<file path="src/rtl/result_display_driver_if.sv">
// Bus between the ALU output mux and the result display driver: capture
// request in, busy status and the multiplexed 7-segment drive out.
interface result_display_driver_if;
    logic       load;
    logic [4:0] result_in;
    logic       signed_mode;
    logic       busy;
    logic [2:0] an;
    logic [6:0] ssd;

    modport master (
        output load, result_in, signed_mode,
        input  busy, an, ssd
    );

    modport slave (
        input  load, result_in, signed_mode,
        output busy, an, ssd
    );
endinterface

</file>
<file path="src/rtl/result_display_driver.sv">
// Captures a 5-bit ALU result, converts it to sign + two BCD digits with a
// sequential double-dabble, and scans sign/tens/ones over three 7-seg digits.
// Build option: define LEAD_ZERO_BLANK_EN to blank the tens digit when it is zero.
module result_display_driver #(
    parameter int SCAN_DIV = 1024
) (
    input logic                    clk,
    input logic                    reset_n,
    result_display_driver_if.slave bus
);

    localparam int         PW     = $clog2(SCAN_DIV);
    localparam logic [0:0] S_IDLE = 1'b0;
    localparam logic [0:0] S_CONV = 1'b1;

    logic [0:0]    r_state;
    logic [2:0]    r_cnt;
    logic [12:0]   r_shift;
    logic          r_neg_c;
    logic          r_busy;
    logic [3:0]    r_tens;
    logic [3:0]    r_ones;
    logic          r_neg;
    logic [PW-1:0] r_presc;
    logic [1:0]    r_idx;
    logic [2:0]    r_an;
    logic [6:0]    r_ssd;

    logic          w_neg;
    logic [4:0]    w_mag;
    logic          w_tc;
    logic          w_done;
    logic [PW-1:0] w_presc_nxt;
    logic [1:0]    w_idx_nxt;
    logic [3:0]    w_tens_nxt;
    logic [3:0]    w_ones_nxt;
    logic          w_neg_nxt;
    logic [2:0]    w_an_nxt;
    logic [6:0]    w_ssd_nxt;

    function automatic logic [6:0] f_seg7(input logic [3:0] d);
        case (d)
            4'd0:    f_seg7 = 7'h3F;
            4'd1:    f_seg7 = 7'h06;
            4'd2:    f_seg7 = 7'h5B;
            4'd3:    f_seg7 = 7'h4F;
            4'd4:    f_seg7 = 7'h66;
            4'd5:    f_seg7 = 7'h6D;
            4'd6:    f_seg7 = 7'h7D;
            4'd7:    f_seg7 = 7'h07;
            4'd8:    f_seg7 = 7'h7F;
            4'd9:    f_seg7 = 7'h6F;
            default: f_seg7 = 7'h00;
        endcase
    endfunction

    // Shift register layout: [12:9] tens, [8:5] ones, [4:0] remaining binary.
    function automatic logic [12:0] f_dabble(input logic [12:0] s);
        logic [3:0] t;
        logic [3:0] o;
        t = (s[12:9] >= 4'd5) ? (s[12:9] + 4'd3) : s[12:9];
        o = (s[8:5]  >= 4'd5) ? (s[8:5]  + 4'd3) : s[8:5];
        f_dabble = {t[2:0], o, s[4:0], 1'b0};
    endfunction

    assign w_neg = bus.signed_mode & bus.result_in[4];
    assign w_mag = w_neg ? (~bus.result_in + 5'd1) : bus.result_in;

    // Next scan position and display contents, decoded ahead so the outputs can be registered.
    always_comb begin
        w_tc = (r_presc == PW'(SCAN_DIV - 1));
        if (w_tc) begin
            w_presc_nxt = {PW{1'b0}};
            w_idx_nxt   = (r_idx == 2'd2) ? 2'd0 : (r_idx + 2'd1);
        end else begin
            w_presc_nxt = r_presc + PW'(1);
            w_idx_nxt   = r_idx;
        end
        w_done = (r_state == S_CONV) && (r_cnt == 3'd5);
        if (w_done) begin
            w_tens_nxt = r_shift[12:9];
            w_ones_nxt = r_shift[8:5];
            w_neg_nxt  = r_neg_c;
        end else begin
            w_tens_nxt = r_tens;
            w_ones_nxt = r_ones;
            w_neg_nxt  = r_neg;
        end
        w_an_nxt = 3'b001 << w_idx_nxt;
        case (w_idx_nxt)
            2'd0: w_ssd_nxt = f_seg7(w_ones_nxt);
            2'd1: begin
`ifdef LEAD_ZERO_BLANK_EN
                w_ssd_nxt = (w_tens_nxt == 4'd0) ? 7'h00 : f_seg7(w_tens_nxt);
`else
                w_ssd_nxt = f_seg7(w_tens_nxt);
`endif
            end
            2'd2:    w_ssd_nxt = w_neg_nxt ? 7'h40 : 7'h00;
            default: w_ssd_nxt = 7'h00;
        endcase
    end

    // Capture / convert FSM; one double-dabble iteration per cycle, then hand off.
    always_ff @(posedge clk or negedge reset_n) begin
        if (!reset_n) begin
            r_state <= S_IDLE;
            r_cnt   <= 3'd0;
            r_shift <= 13'd0;
            r_neg_c <= 1'b0;
            r_busy  <= 1'b0;
        end else begin
            case (r_state)
                S_IDLE: begin
                    if (bus.load) begin
                        r_state <= S_CONV;
                        r_cnt   <= 3'd0;
                        r_shift <= {8'h00, w_mag};
                        r_neg_c <= w_neg;
                        r_busy  <= 1'b1;
                    end
                end
                S_CONV: begin
                    if (r_cnt == 3'd5) begin
                        r_state <= S_IDLE;
                        r_busy  <= 1'b0;
                    end else begin
                        r_shift <= f_dabble(r_shift);
                        r_cnt   <= r_cnt + 3'd1;
                    end
                end
                default: begin
                    r_state <= S_IDLE;
                    r_busy  <= 1'b0;
                end
            endcase
        end
    end

    // Display digit registers, free-running scan and registered digit drive.
    always_ff @(posedge clk or negedge reset_n) begin
        if (!reset_n) begin
            r_tens  <= 4'd0;
            r_ones  <= 4'd0;
            r_neg   <= 1'b0;
            r_presc <= {PW{1'b0}};
            r_idx   <= 2'd0;
            r_an    <= 3'b001;
            r_ssd   <= 7'h3F;
        end else begin
            r_tens  <= w_tens_nxt;
            r_ones  <= w_ones_nxt;
            r_neg   <= w_neg_nxt;
            r_presc <= w_presc_nxt;
            r_idx   <= w_idx_nxt;
            r_an    <= w_an_nxt;
            r_ssd   <= w_ssd_nxt;
        end
    end

    assign bus.busy = r_busy;
    assign bus.an   = r_an;
    assign bus.ssd  = r_ssd;

endmodule

</file>
<file path="src/flat_wrapper.sv">
// flat-port wrapper written by rule: the top's interface ports become plain ports
module result_display_driver_flat 
#(
    parameter int SCAN_DIV = 1024
)
  (clk, reset_n, bus_load, bus_result_in, bus_signed_mode, bus_busy, bus_an, bus_ssd);
  result_display_driver_if bus_i ();
  input logic clk;
  input logic reset_n;
  input wire logic [$bits(bus_i.load)-1:0] bus_load;
  input wire logic [$bits(bus_i.result_in)-1:0] bus_result_in;
  input wire logic [$bits(bus_i.signed_mode)-1:0] bus_signed_mode;
  output wire logic [$bits(bus_i.busy)-1:0] bus_busy;
  output wire logic [$bits(bus_i.an)-1:0] bus_an;
  output wire logic [$bits(bus_i.ssd)-1:0] bus_ssd;
  assign bus_i.load = bus_load;
  assign bus_i.result_in = bus_result_in;
  assign bus_i.signed_mode = bus_signed_mode;
  assign bus_busy = bus_i.busy;
  assign bus_an = bus_i.an;
  assign bus_ssd = bus_i.ssd;
  result_display_driver #(.SCAN_DIV(SCAN_DIV)) u_core (.clk(clk), .reset_n(reset_n), .bus(bus_i));
endmodule
</file>
<file path="config.mk">
export PLATFORM = ihp-sg13g2
export DESIGN_NAME = result_display_driver_flat
export DESIGN_NICKNAME = d
export VERILOG_FILES = /design/src/rtl/result_display_driver_if.sv /design/src/rtl/result_display_driver.sv /design/src/flat_wrapper.sv
export SDC_FILE = /design/constraint.sdc
export NUM_CORES = 1
export LEC_CHECK = 0
export BUFFER_PORTS_ARGS = -buffer_cell sg13g2_buf_1
export CORE_ASPECT_RATIO = 0.8
export CORE_MARGIN = 35
export CORE_UTILIZATION = 50
export DETAILED_ROUTE_END_ITERATION = 10
export PLACE_DENSITY = 0.7
export SYNTH_ARGS = -nofsm -noshare
export SYNTH_HDL_FRONTEND = slang
export SYNTH_SLANG_ARGS = --single-unit
</file>
<file path="constraint.sdc">
create_clock -name clk -period 4 [get_ports clk]
set_clock_uncertainty 0.1 [all_clocks]
set_input_delay 0.8 -clock clk [delete_from_list [all_inputs] [get_ports clk]]
set_output_delay 0.8 -clock clk [all_outputs]
set_load 0.02 [all_outputs]
</file>
==> metrics, run 1 <==
status completed; largest net degree at the start of global routing 9; Setup TNS 0 ns; # resized after CTS 0; DRC viols 0; DIE AREA roughly 0.029 mm²; row count 22; Final nets 364; GRT Residual Overflow 0; Avg Cell Area, Syn roughly 16 µm²; Final setup viols 0; R2R Path End u_core.bus.ssd[1]; worst setup margin 2.390 ns; max_cap viols 0; Clock Tree Buf Depth 2; GRT Total Usage a little under 4%; DP Worst Slack 2.139 ns; WS Path Type in2async; Multi-input gate area 0.002281 mm²; CP max stage cell buf_1; wl on Metal2 approximately 4000 µm; layout cell share with drive strength beyond 1 5.292%; dominant synthesized flop cell dfrbpq_1; Ports 20; max-fanout violation count 0; RSZ-0062 raised after global routing no; DR WL Metal3 4146 µm; Power Total between 1.5 and 2 mW; Area Overhead vs Synth 7.112%; reg2reg setup slack approximately 2.4 ns; YS warnings 1; Syn Std Cell Area 0.005026 mm²; Worst setup startpoint reset_n; post-CTS setup buffer count 0; Sink Count 50; total wire length 8302 µm; initial core utilization 54.04%; # fillers 539; Tmin final 1.610 ns; Synth area leaders dfrbpq_1 49%, o21ai_1 6.3%, nand3_1 4.0%; Well-Tap Cells 0; vias in the first global route 2351; CTS Root Cell buf_4; crit path capture type async pin; DR pass1 iterations 4; final hold vios 0; # hold bufs at CTS 0; Via density 6.343; first-iteration detailed-routing DRC count between 60 and 70; HPWL after DPL 6399 µm; cells after synthesis 315; pwr dens 322.0 mW/mm²; Core Region 0.009301 mm²; Yosys top cell area share 48.74%; startpoint types input port; RD Place Congestion 0.4897; Slew Limit Fails 0; die width 182.1 µm; crit-path cells buf_1, buf_1, buf_1, buf_1; CTS H-tree depth 3; Syn Nets 324; RR Startpoint u_core.r_cnt[0]; dpl cells 344; Pleak 261.5 nW; DR vias 2277; Final Non-Filler Cells roughly 360; measured slew at the worst slew-check pin 0.2594 ns; Routed Antenna Nets 0; Metal4 WL 186 µm; #FFs+latches synth 50; Die Ht roughly 160 µm; R2R cell count 7; first-pass GRT wire length 13460 µm; Hold Crit Class reg2reg; TritonCTS buffer count 9; IO buf count 19; crit-path max FO 8; CP required ~4 ns; post-synthesis sequential area ratio 48.74%; Crit path largest cell delay 0.24 ns; worst vdd ir 2.362 mV; Setup crit end u_core.r_tens[0]; Critical Path Most Common Cell buf_1; drt wl/cell 23.13 µm; CTS tree done; Clock Latency Late Sink approximately 0.23 ns; Clock transition at path regs 0.05 ns; # diodes 0; Critical Path AT 1.57 ns; Storage cell area 0.002449 mm²; final worst path period share between 40 and 50%; initial antenna violation count 0; Yosys top cell by area dfrbpq_1; Netlist cell types 32; Final Core Density between 50% and 60%; Fmax achieved 621.0 MHz; headroom to the max-slew limit 89.66%
-- Yosys cell counts (all sizes together), types with 6 or more instances --
cell	instances
nand2	27
and2	6
a21o	7
nor2	17
o21ai	35
a221oi	6
inv	30
buf	16
a21oi	16
dfrbpq	50
nand3	22
mux2	11
a22oi	14
nor2b	7
xnor2	13
-- flip-flops by register name, indices dropped and copies added (netlist names) --
name             count
u_core.bus.ssd       7
u_core.r_neg         1
u_core.r_cnt         3
u_core.r_shift      13
u_core.r_ones        4
u_core.bus.an        3
u_core.r_presc      10
u_core.r_neg_c       1
u_core.r_tens        4
u_core.r_state       1
u_core.r_idx         2
u_core.bus.busy      1
-- report_power, final --
group,total [mW],switching (mW),internal (mW)
Sequential,0.954,0.0800,0.874
Clock,0.196,0.109,0.0874
Combinational,0.582,0.342,0.241
-- kinds of logic (layout without fill, tap and decap cells) --
kind of cell / Yosys count / count (layout) / share of synthesized area [%]
buffers and inverters: 46 / 90 / 5.885
flip-flops: 50 / 50 / 48.74
multiplexers: 11 / 11 / 4.116
XOR/XNOR: 18 / 18 / 5.199
AO/OA/AOI/OAI: 78 / 78 / 15.84
AND/OR/NAND/NOR: 112 / 112 / 20.22
-- layer usage --
metal | track usage [%] | share of wire, % | vias to the layer above
Metal5 | 0 | 0 | -
Metal2 | 8.237 | 48 | 1023
Metal4 | 0 | 2.2 | 0
Metal1 | - | - | 1211
Metal3 | 7.199 | 50 | 43
-- worst min path at each step --
stage	start	to	slack (ns)	cells after the start
floorplan	u_core.r_presc[9]	u_core.r_presc[9]	0.16	1
global placement	u_core.r_presc[3]	u_core.r_presc[3]	0.18	1
detailed placement	u_core.r_presc[3]	u_core.r_presc[3]	0.18	1
CTS	u_core.r_presc[3]	u_core.r_presc[3]	0.19	1
global route	u_core.r_presc[7]	u_core.r_presc[7]	0.19	1
finish	u_core.r_presc[3]	u_core.r_presc[3]	0.18	1
-- layout by cell type (no fill, tap or decap), types with 5 or more instances in the layout --
cell       n
dfrbpq_1  50
buf_1     45
inv_1     36
o21ai_1   35
nand2_1   26
nand3_1   22
a21oi_1   15
nor2_1    15
a22oi_1   14
xnor2_1   13
buf_4      9
nor2b_1    7
a21o_1     7
mux2_1     7
and2_1     6
a221oi_1   6
nor4_1     5
nand2b_1   5
xor2_1     5
-- critical path: cells and delay by family --
family                 cells  cell delay [ns]
buffers and inverters      4             0.77
-- stage by stage --
stage	instance area, µm²	hold WS [ns]
final	5383	0.1836
after global routing	5383	0.1947
after floorplan	5026	0.1603
after global placement	5220	0.1750
after detailed placement	5220	0.1752
after CTS	5383	0.1884
-- final cells by class --
type                    count  share of cell area [%]
clock buffers               9                   2.427
flip-flops and latches     50                   45.50
multi-input cells         219                   42.37
repair buffers             45                   6.067
inverters                  30                   3.033
clock inverters             6                  0.6067
Power figures use the tool's default switching activity.
==> inputs of run 2 (changes only) <==
--- a/config.mk
+++ b/config.mk
@@ -5,12 +5,13 @@
 export SDC_FILE = /design/constraint.sdc
 export NUM_CORES = 1
 export LEC_CHECK = 0
+export ABC_AREA = 1
 export BUFFER_PORTS_ARGS = -buffer_cell sg13g2_buf_1
 export CORE_ASPECT_RATIO = 0.8
 export CORE_MARGIN = 35
 export CORE_UTILIZATION = 50
 export DETAILED_ROUTE_END_ITERATION = 10
-export PLACE_DENSITY = 0.7
+export PLACE_DENSITY = 0.71
 export SYNTH_ARGS = -nofsm -noshare
 export SYNTH_HDL_FRONTEND = slang
 export SYNTH_SLANG_ARGS = --single-unit
==> constraint.sdc (replaced) <==
create_clock -name clk -period 1.57 [get_ports clk]
set_clock_uncertainty 0.1 [all_clocks]
set_input_delay 0.314 -clock clk [delete_from_list [all_inputs] [get_ports clk]]
set_output_delay 0.314 -clock clk [all_outputs]
set_load 0.02 [all_outputs]
==> metrics, run 2 <==
CTS Root Cell buf_4; RSZ-0062 raised after global routing yes; first-iteration detailed-routing DRC count 103; crit-path max FO 6; Power Total ~4.2 mW; post-synthesis sequential area ratio about 57%; IO buf count 19; Syn Std Cell Area 0.004284 mm²; HPWL after DPL 5128 µm; xor and xnor area share after synthesis 2.711%; Clock transition at path regs 0.05 ns; highest-count cells in the layout ignoring fill and taps 48 x buf_1, 47 x dfrbpq_1, 45 x inv_1, 34 x nor2_1, 32 x o21ai_1; Syn Nets 276; WS Path Type reg2reg; DIE AREA ~0.027 mm²; initial antenna violation count 0; Slew Limit Fails 0; CP required between 1.5 and 2 ns; DR pass1 iterations 4; startpoint types flip-flop; Synth area leaders dfrbpq_1 57%, o21ai_1 6.8%, nor2_1 5.9%; dominant synthesized flop cell dfrbpq_1; GRT Residual Overflow 0; Tmin final between 1.5 and 2 ns; multiplexer share of the synthesized area less than 1%; Final nets 340; total wire length 7081 µm; largest net degree at the start of global routing 9; most common cell in the synthesized netlist dfrbpq_1; Final setup viols 0; initial core utilization 52.29%; Yosys top cell area share 57.18%; vias in the first global route 1890; YS warnings 1; #FFs+latches synth 50; die width ~170 µm; Setup TNS 0 ns; most common cell after layout, fill and taps aside buf_1; GRT Total Usage 3.480%; Pleak approximately 230 nW; pwr dens 851.1 mW/mm²; max-fanout violation count 0; CTS H-tree depth 3; layout cell share with drive strength beyond 1 13.73%; Critical Path AT 1.57 ns; Largest Register u_core.r_shift; Die Ht about 150 µm; Clock Tree Buf Depth 2; Hold Crit Class in2reg; Netlist cell types 23; worst hold slack 0.1769 ns; Well-Tap Cells 0; Yosys top cell by area dfrbpq_1; compound-gate portion of the synthesized area 13.38%; RD Place Congestion 0.4733; commonest cells in the synthesized netlist 50 x dfrbpq_1, 43 x inv_1, 35 x nor2_1; row count 21; # diodes 0; final hold vios 0; CTS tree done; drt wl/cell 21.14 µm; Avg Cell Area, Syn 16.04 µm²; Clock Latency Late Sink 0.24 ns; TritonCTS buffer count 9; crit path capture type flip-flop; Core Region 0.008192 mm²; headroom to the max-slew limit around nine tenths; status completed; Largest register FFs 13; cells after synthesis ~270; DRC viols 0; DP Worst Slack about 0.0028 ns; Sink Count 50; measured slew at the worst slew-check pin 0.2248 ns; Final Core Density 59.67%; Area Overhead vs Synth 14.10%; simple-gate share of the synthesized area 20.33%; first-pass GRT wire length 10760 µm; Via density 5.645; main combinational cell family by area after synthesis simple AND/OR/NAND/NOR gates; reg2reg setup slack 0.01 ns; worst setup margin 0.01363 ns; Ports 20; Fmax achieved 642.5 MHz; DR vias between 1500 and 2000; worst vdd ir 11.16 mV; max_cap viols 0; final worst path period share between 90 and 100%; Routed Antenna Nets 0
[run 2: cell count changes in the layout (fill, tap and decap cells not counted), moves of 5 or more]
cell and delta:
inv_2 +5, nor4_1 -5, xnor2_1 -9, a221oi_1 -6, inv_1 +9, nand2_2 +7, mux2_1 -6, and2_1 -6
nor2_1 +19, nand3_1 -7, a22oi_1 -10, buf_2 +5
[run 2: cell type report]
| cell class | instances | area (µm²) |
|---|---|---|
| clock inverter | 6 | 32.66 |
| inverter | 44 | 248.6 |
| timing repair buffer | 54 | 408.2 |
| fill | 440 | 3304 |
| multi-input combinational | 172 | 1613 |
| sequential | 50 | 2455 |
| clock buffer | 9 | 130.6 |
[run 2: final timing paths]
kind,from,endpoint,depth (start not counted)
min in group asynchronous,reset_n,u_core.bus.an[2],1
worst min-delay path,bus_result_in[4],u_core.r_shift[4],3
max in group asynchronous,reset_n,u_core.r_state,3
worst max register to register,u_core.r_presc[1],u_core.bus.ssd[1],11
worst max-delay path,u_core.r_presc[1],u_core.bus.ssd[1],11
worst min register to register,u_core.r_presc[6],u_core.r_presc[6],1
[run 2: cells by family after synthesis]
family	count (synthesis)
muxes	1
DFF	50
xor gates and xnor gates	8
AOI/OAI and AO/OA	60
buffers and inverters	45
and+or+nand+nor	103
[run 2: timing repair]
item                                    4_1_cts  5_1_grt
hold buffers                                  0        0
endpoints found under the setup margin        2        7
setup buffers                                 0       16
resized for setup                             1       16
pin swaps                                     0       11
[run 2: report_power, final]
part	internal, mW	switching (mW)	total [mW]
logic	0.453	0.797	1.25
clock network	0.223	0.285	0.508
registers	2.28	0.121	2.40
total	2.96	1.20	4.16
[run 2: layer usage]
metal | global-route usage, % | vias up | wire [µm] | share of wire [%]
Metal1 | - | 1033 | - | -
Metal2 | 8.018 | 836 | 3887 | 55
Metal3 | 6.091 | 22 | 3087 | 44
Metal4 | 0 | 0 | 105 | 1.5
Metal5 | 0 | - | 0 | 0
[run 2: worst max-delay path: stages, from the launching register on]
cell and delay [ns]:
dfrbpq_2 0.20, nand2_2 0.08, nor3_2 0.09, nand4_1 0.18, buf_2 0.14, nor3_2 0.16
nand3_1 0.16, nand2_2 0.07, nor2_2 0.06, nand2_2 0.08, nor2_1 0.05, nor2_1 0.06
[run 2: per-stage QoR]
step,std cells,cell area [µm²]
finish,335,4888
global route,335,4888
CTS,319,4716
detailed placement,304,4551
global placement,304,4551
floorplan,267,4284
==> inputs of run 3 (changes only) <==
--- a/config.mk
+++ b/config.mk
@@ -7,11 +7,13 @@
 export LEC_CHECK = 0
 export ABC_AREA = 1
 export BUFFER_PORTS_ARGS = -buffer_cell sg13g2_buf_1
+export CELL_PAD_IN_SITES_DETAIL_PLACEMENT = 1
+export CELL_PAD_IN_SITES_GLOBAL_PLACEMENT = 1
 export CORE_ASPECT_RATIO = 0.8
-export CORE_MARGIN = 35
-export CORE_UTILIZATION = 50
+export CORE_MARGIN = 17
+export CORE_UTILIZATION = 47
 export DETAILED_ROUTE_END_ITERATION = 10
-export PLACE_DENSITY = 0.71
+export PLACE_DENSITY_LB_ADDON = 0.15
 export SYNTH_ARGS = -nofsm -noshare
 export SYNTH_HDL_FRONTEND = slang
 export SYNTH_SLANG_ARGS = --single-unit
==> metrics, run 3 (synthesis gave the netlist of run 2 again) <==
DRC viols 0; RD Place Congestion 0.4479; # diodes 0; wl on Metal2 ~4100 µm; DR pass1 iterations 4; Slew Limit Fails 0; Metal4 WL around 43 µm; Final nets 343; crit-path max FO 6; initial antenna violation count 0; initial core utilization about half; DR WL Metal3 3210 µm; Clock Tree Buf Depth 2; final worst path period share between 90% and 100%; WS Path Type reg2reg; worst setup margin 0.02730 ns; TritonCTS buffer count 9; Routed Antenna Nets 0; GRT Residual Overflow 0; pwr dens around 860 mW/mm²; Well-Tap Cells 0; drt wl/cell 21.61 µm; max-fanout violation count 0; max_cap viols 0; final instance area 0.004922 mm²; Hold Crit Class in2reg; headroom to the max-slew limit 89.74%; status completed; GRT Total Usage 6.283%; CTS tree done; placed instance area about 0.0046 mm²; RSZ-0062 raised after global routing yes; DP Worst Slack -0.02986 ns; first-pass GRT wire length roughly 12000 µm; measured slew at the worst slew-check pin approximately 0.26 ns; # fillers 613; vias in the first global route 2062; Core Region about 0.0088 mm²; die width about 140 µm; highest-count cells in the layout ignoring fill and taps 49 x buf_1, 47 x inv_1, 47 x dfrbpq_1, 32 x nor2_1, 32 x o21ai_1; layout cell share with drive strength beyond 1 13.61%; Die Ht 119.4 µm; DR vias 1912; total wire length 7303 µm; CTS H-tree depth 3; DIE AREA 0.01680 mm²; Critical Path AT 1.57 ns; Via density 5.657; final hold vios 0; Pleak 231.5 nW; Clock transition at path regs 0.05 ns; HPWL after DPL approximately 5500 µm; worst vdd ir between 8 and 9 mV; crit path capture type flip-flop; CP required around 1.6 ns; Fmax achieved about 650 MHz; CTS Root Cell buf_4; Sink Count 50; Area Overhead vs Synth 14.91%; Largest register FFs 13; startpoint types flip-flop; row count 22; IO buf count 19; Largest Register u_core.r_shift; Clock Latency Late Sink 0.23 ns; Ports 20; first-iteration detailed-routing DRC count 87; Tmin final 1.543 ns; largest net degree at the start of global routing 9; Final setup viols 0; most common cell after layout, fill and taps aside buf_1
==> run 3: cell types whose count changed in the layout (fill, tap and decap cells not counted), moves of 2 or more <==
cell and delta:
nor2_2 +2, inv_2 -2, nor2_1 -2, inv_1 +2
==> run 3: final timing paths <==
check	from	to	slack [ns]	cells after the start
setup / recovery	u_core.r_presc[0]	u_core.bus.ssd[3]	0.03	12
hold / removal	bus_result_in[4]	u_core.r_shift[4]	0.18	3
setup reg to reg	u_core.r_presc[0]	u_core.bus.ssd[3]	0.03	12
hold reg to reg	u_core.r_presc[2]	u_core.r_presc[2]	0.18	1
max in group asynchronous	reset_n	u_core.r_presc[1]	0.66	3
min in group asynchronous	reset_n	u_core.r_ones[0]	0.32	1
==> run 3: routing by layer <==
| layer | global-route usage [%] | part of all wire [%] | vias to the layer above |
|---|---|---|---|
| Metal5 | 0 | 0 | - |
| Metal2 | 15.92 | 55 | 862 |
| Metal1 | - | - | 1040 |
| Metal4 | 0 | 0.59 | 0 |
| Metal3 | 9.945 | 44 | 10 |
==> run 3: worst max-delay path, cell delays in order, from the launching register on <==
cell      delay [ns]
dfrbpq_2        0.19
nand2_2         0.07
nor3_2          0.11
nand4_1         0.10
buf_2           0.11
nor2_2          0.06
nand3_1         0.15
nand2_1         0.09
nand2_2         0.08
nor2_2          0.10
nand2_2         0.13
a21oi_2         0.10
nor2_1          0.04
==> run 3: power breakdown <==
| group | switching, mW | total [mW] | internal, mW |
|---|---|---|---|
| combinational | 0.836 | 1.31 | 0.470 |
| sequential | 0.116 | 2.40 | 2.28 |
| clock | 0.284 | 0.507 | 0.223 |
==> run 3: cell type report <==
type,instances,area (µm²),share of cell area (%)
clock buffers,9,130.6,2.654
clock inverters,6,32.66,0.6635
inverters,44,244.9,4.976
multi-input cells,172,1611,32.73
flip-flops and latches,50,2455,49.87
repair buffers,57,448.2,9.104
==> run 3: repair_timing <==
action	CTS	global route
hold endpoints to repair	0	0
setup buffers	2	11
gates resized for setup	4	10
pin swaps	1	7
hold buffers	0	0
endpoints found under the setup margin	4	8
==> run 3: through the flow <==
stage	cells	TNS, ns	utilization (%)	hold slack, ns	total power, mW
3_3_place_gp	310	0	52.34	0.1679	3.633
5_1_grt	338	-0.9390	55.80	0.1666	4.479
4_1_cts	327	0	54.48	0.1687	4.189
6_report	338	0	55.80	0.1791	4.210
3_5_place_dp	310	-0.06662	52.34	0.1715	3.663
2_1_floorplan	267	0	-	0.1580	3.239
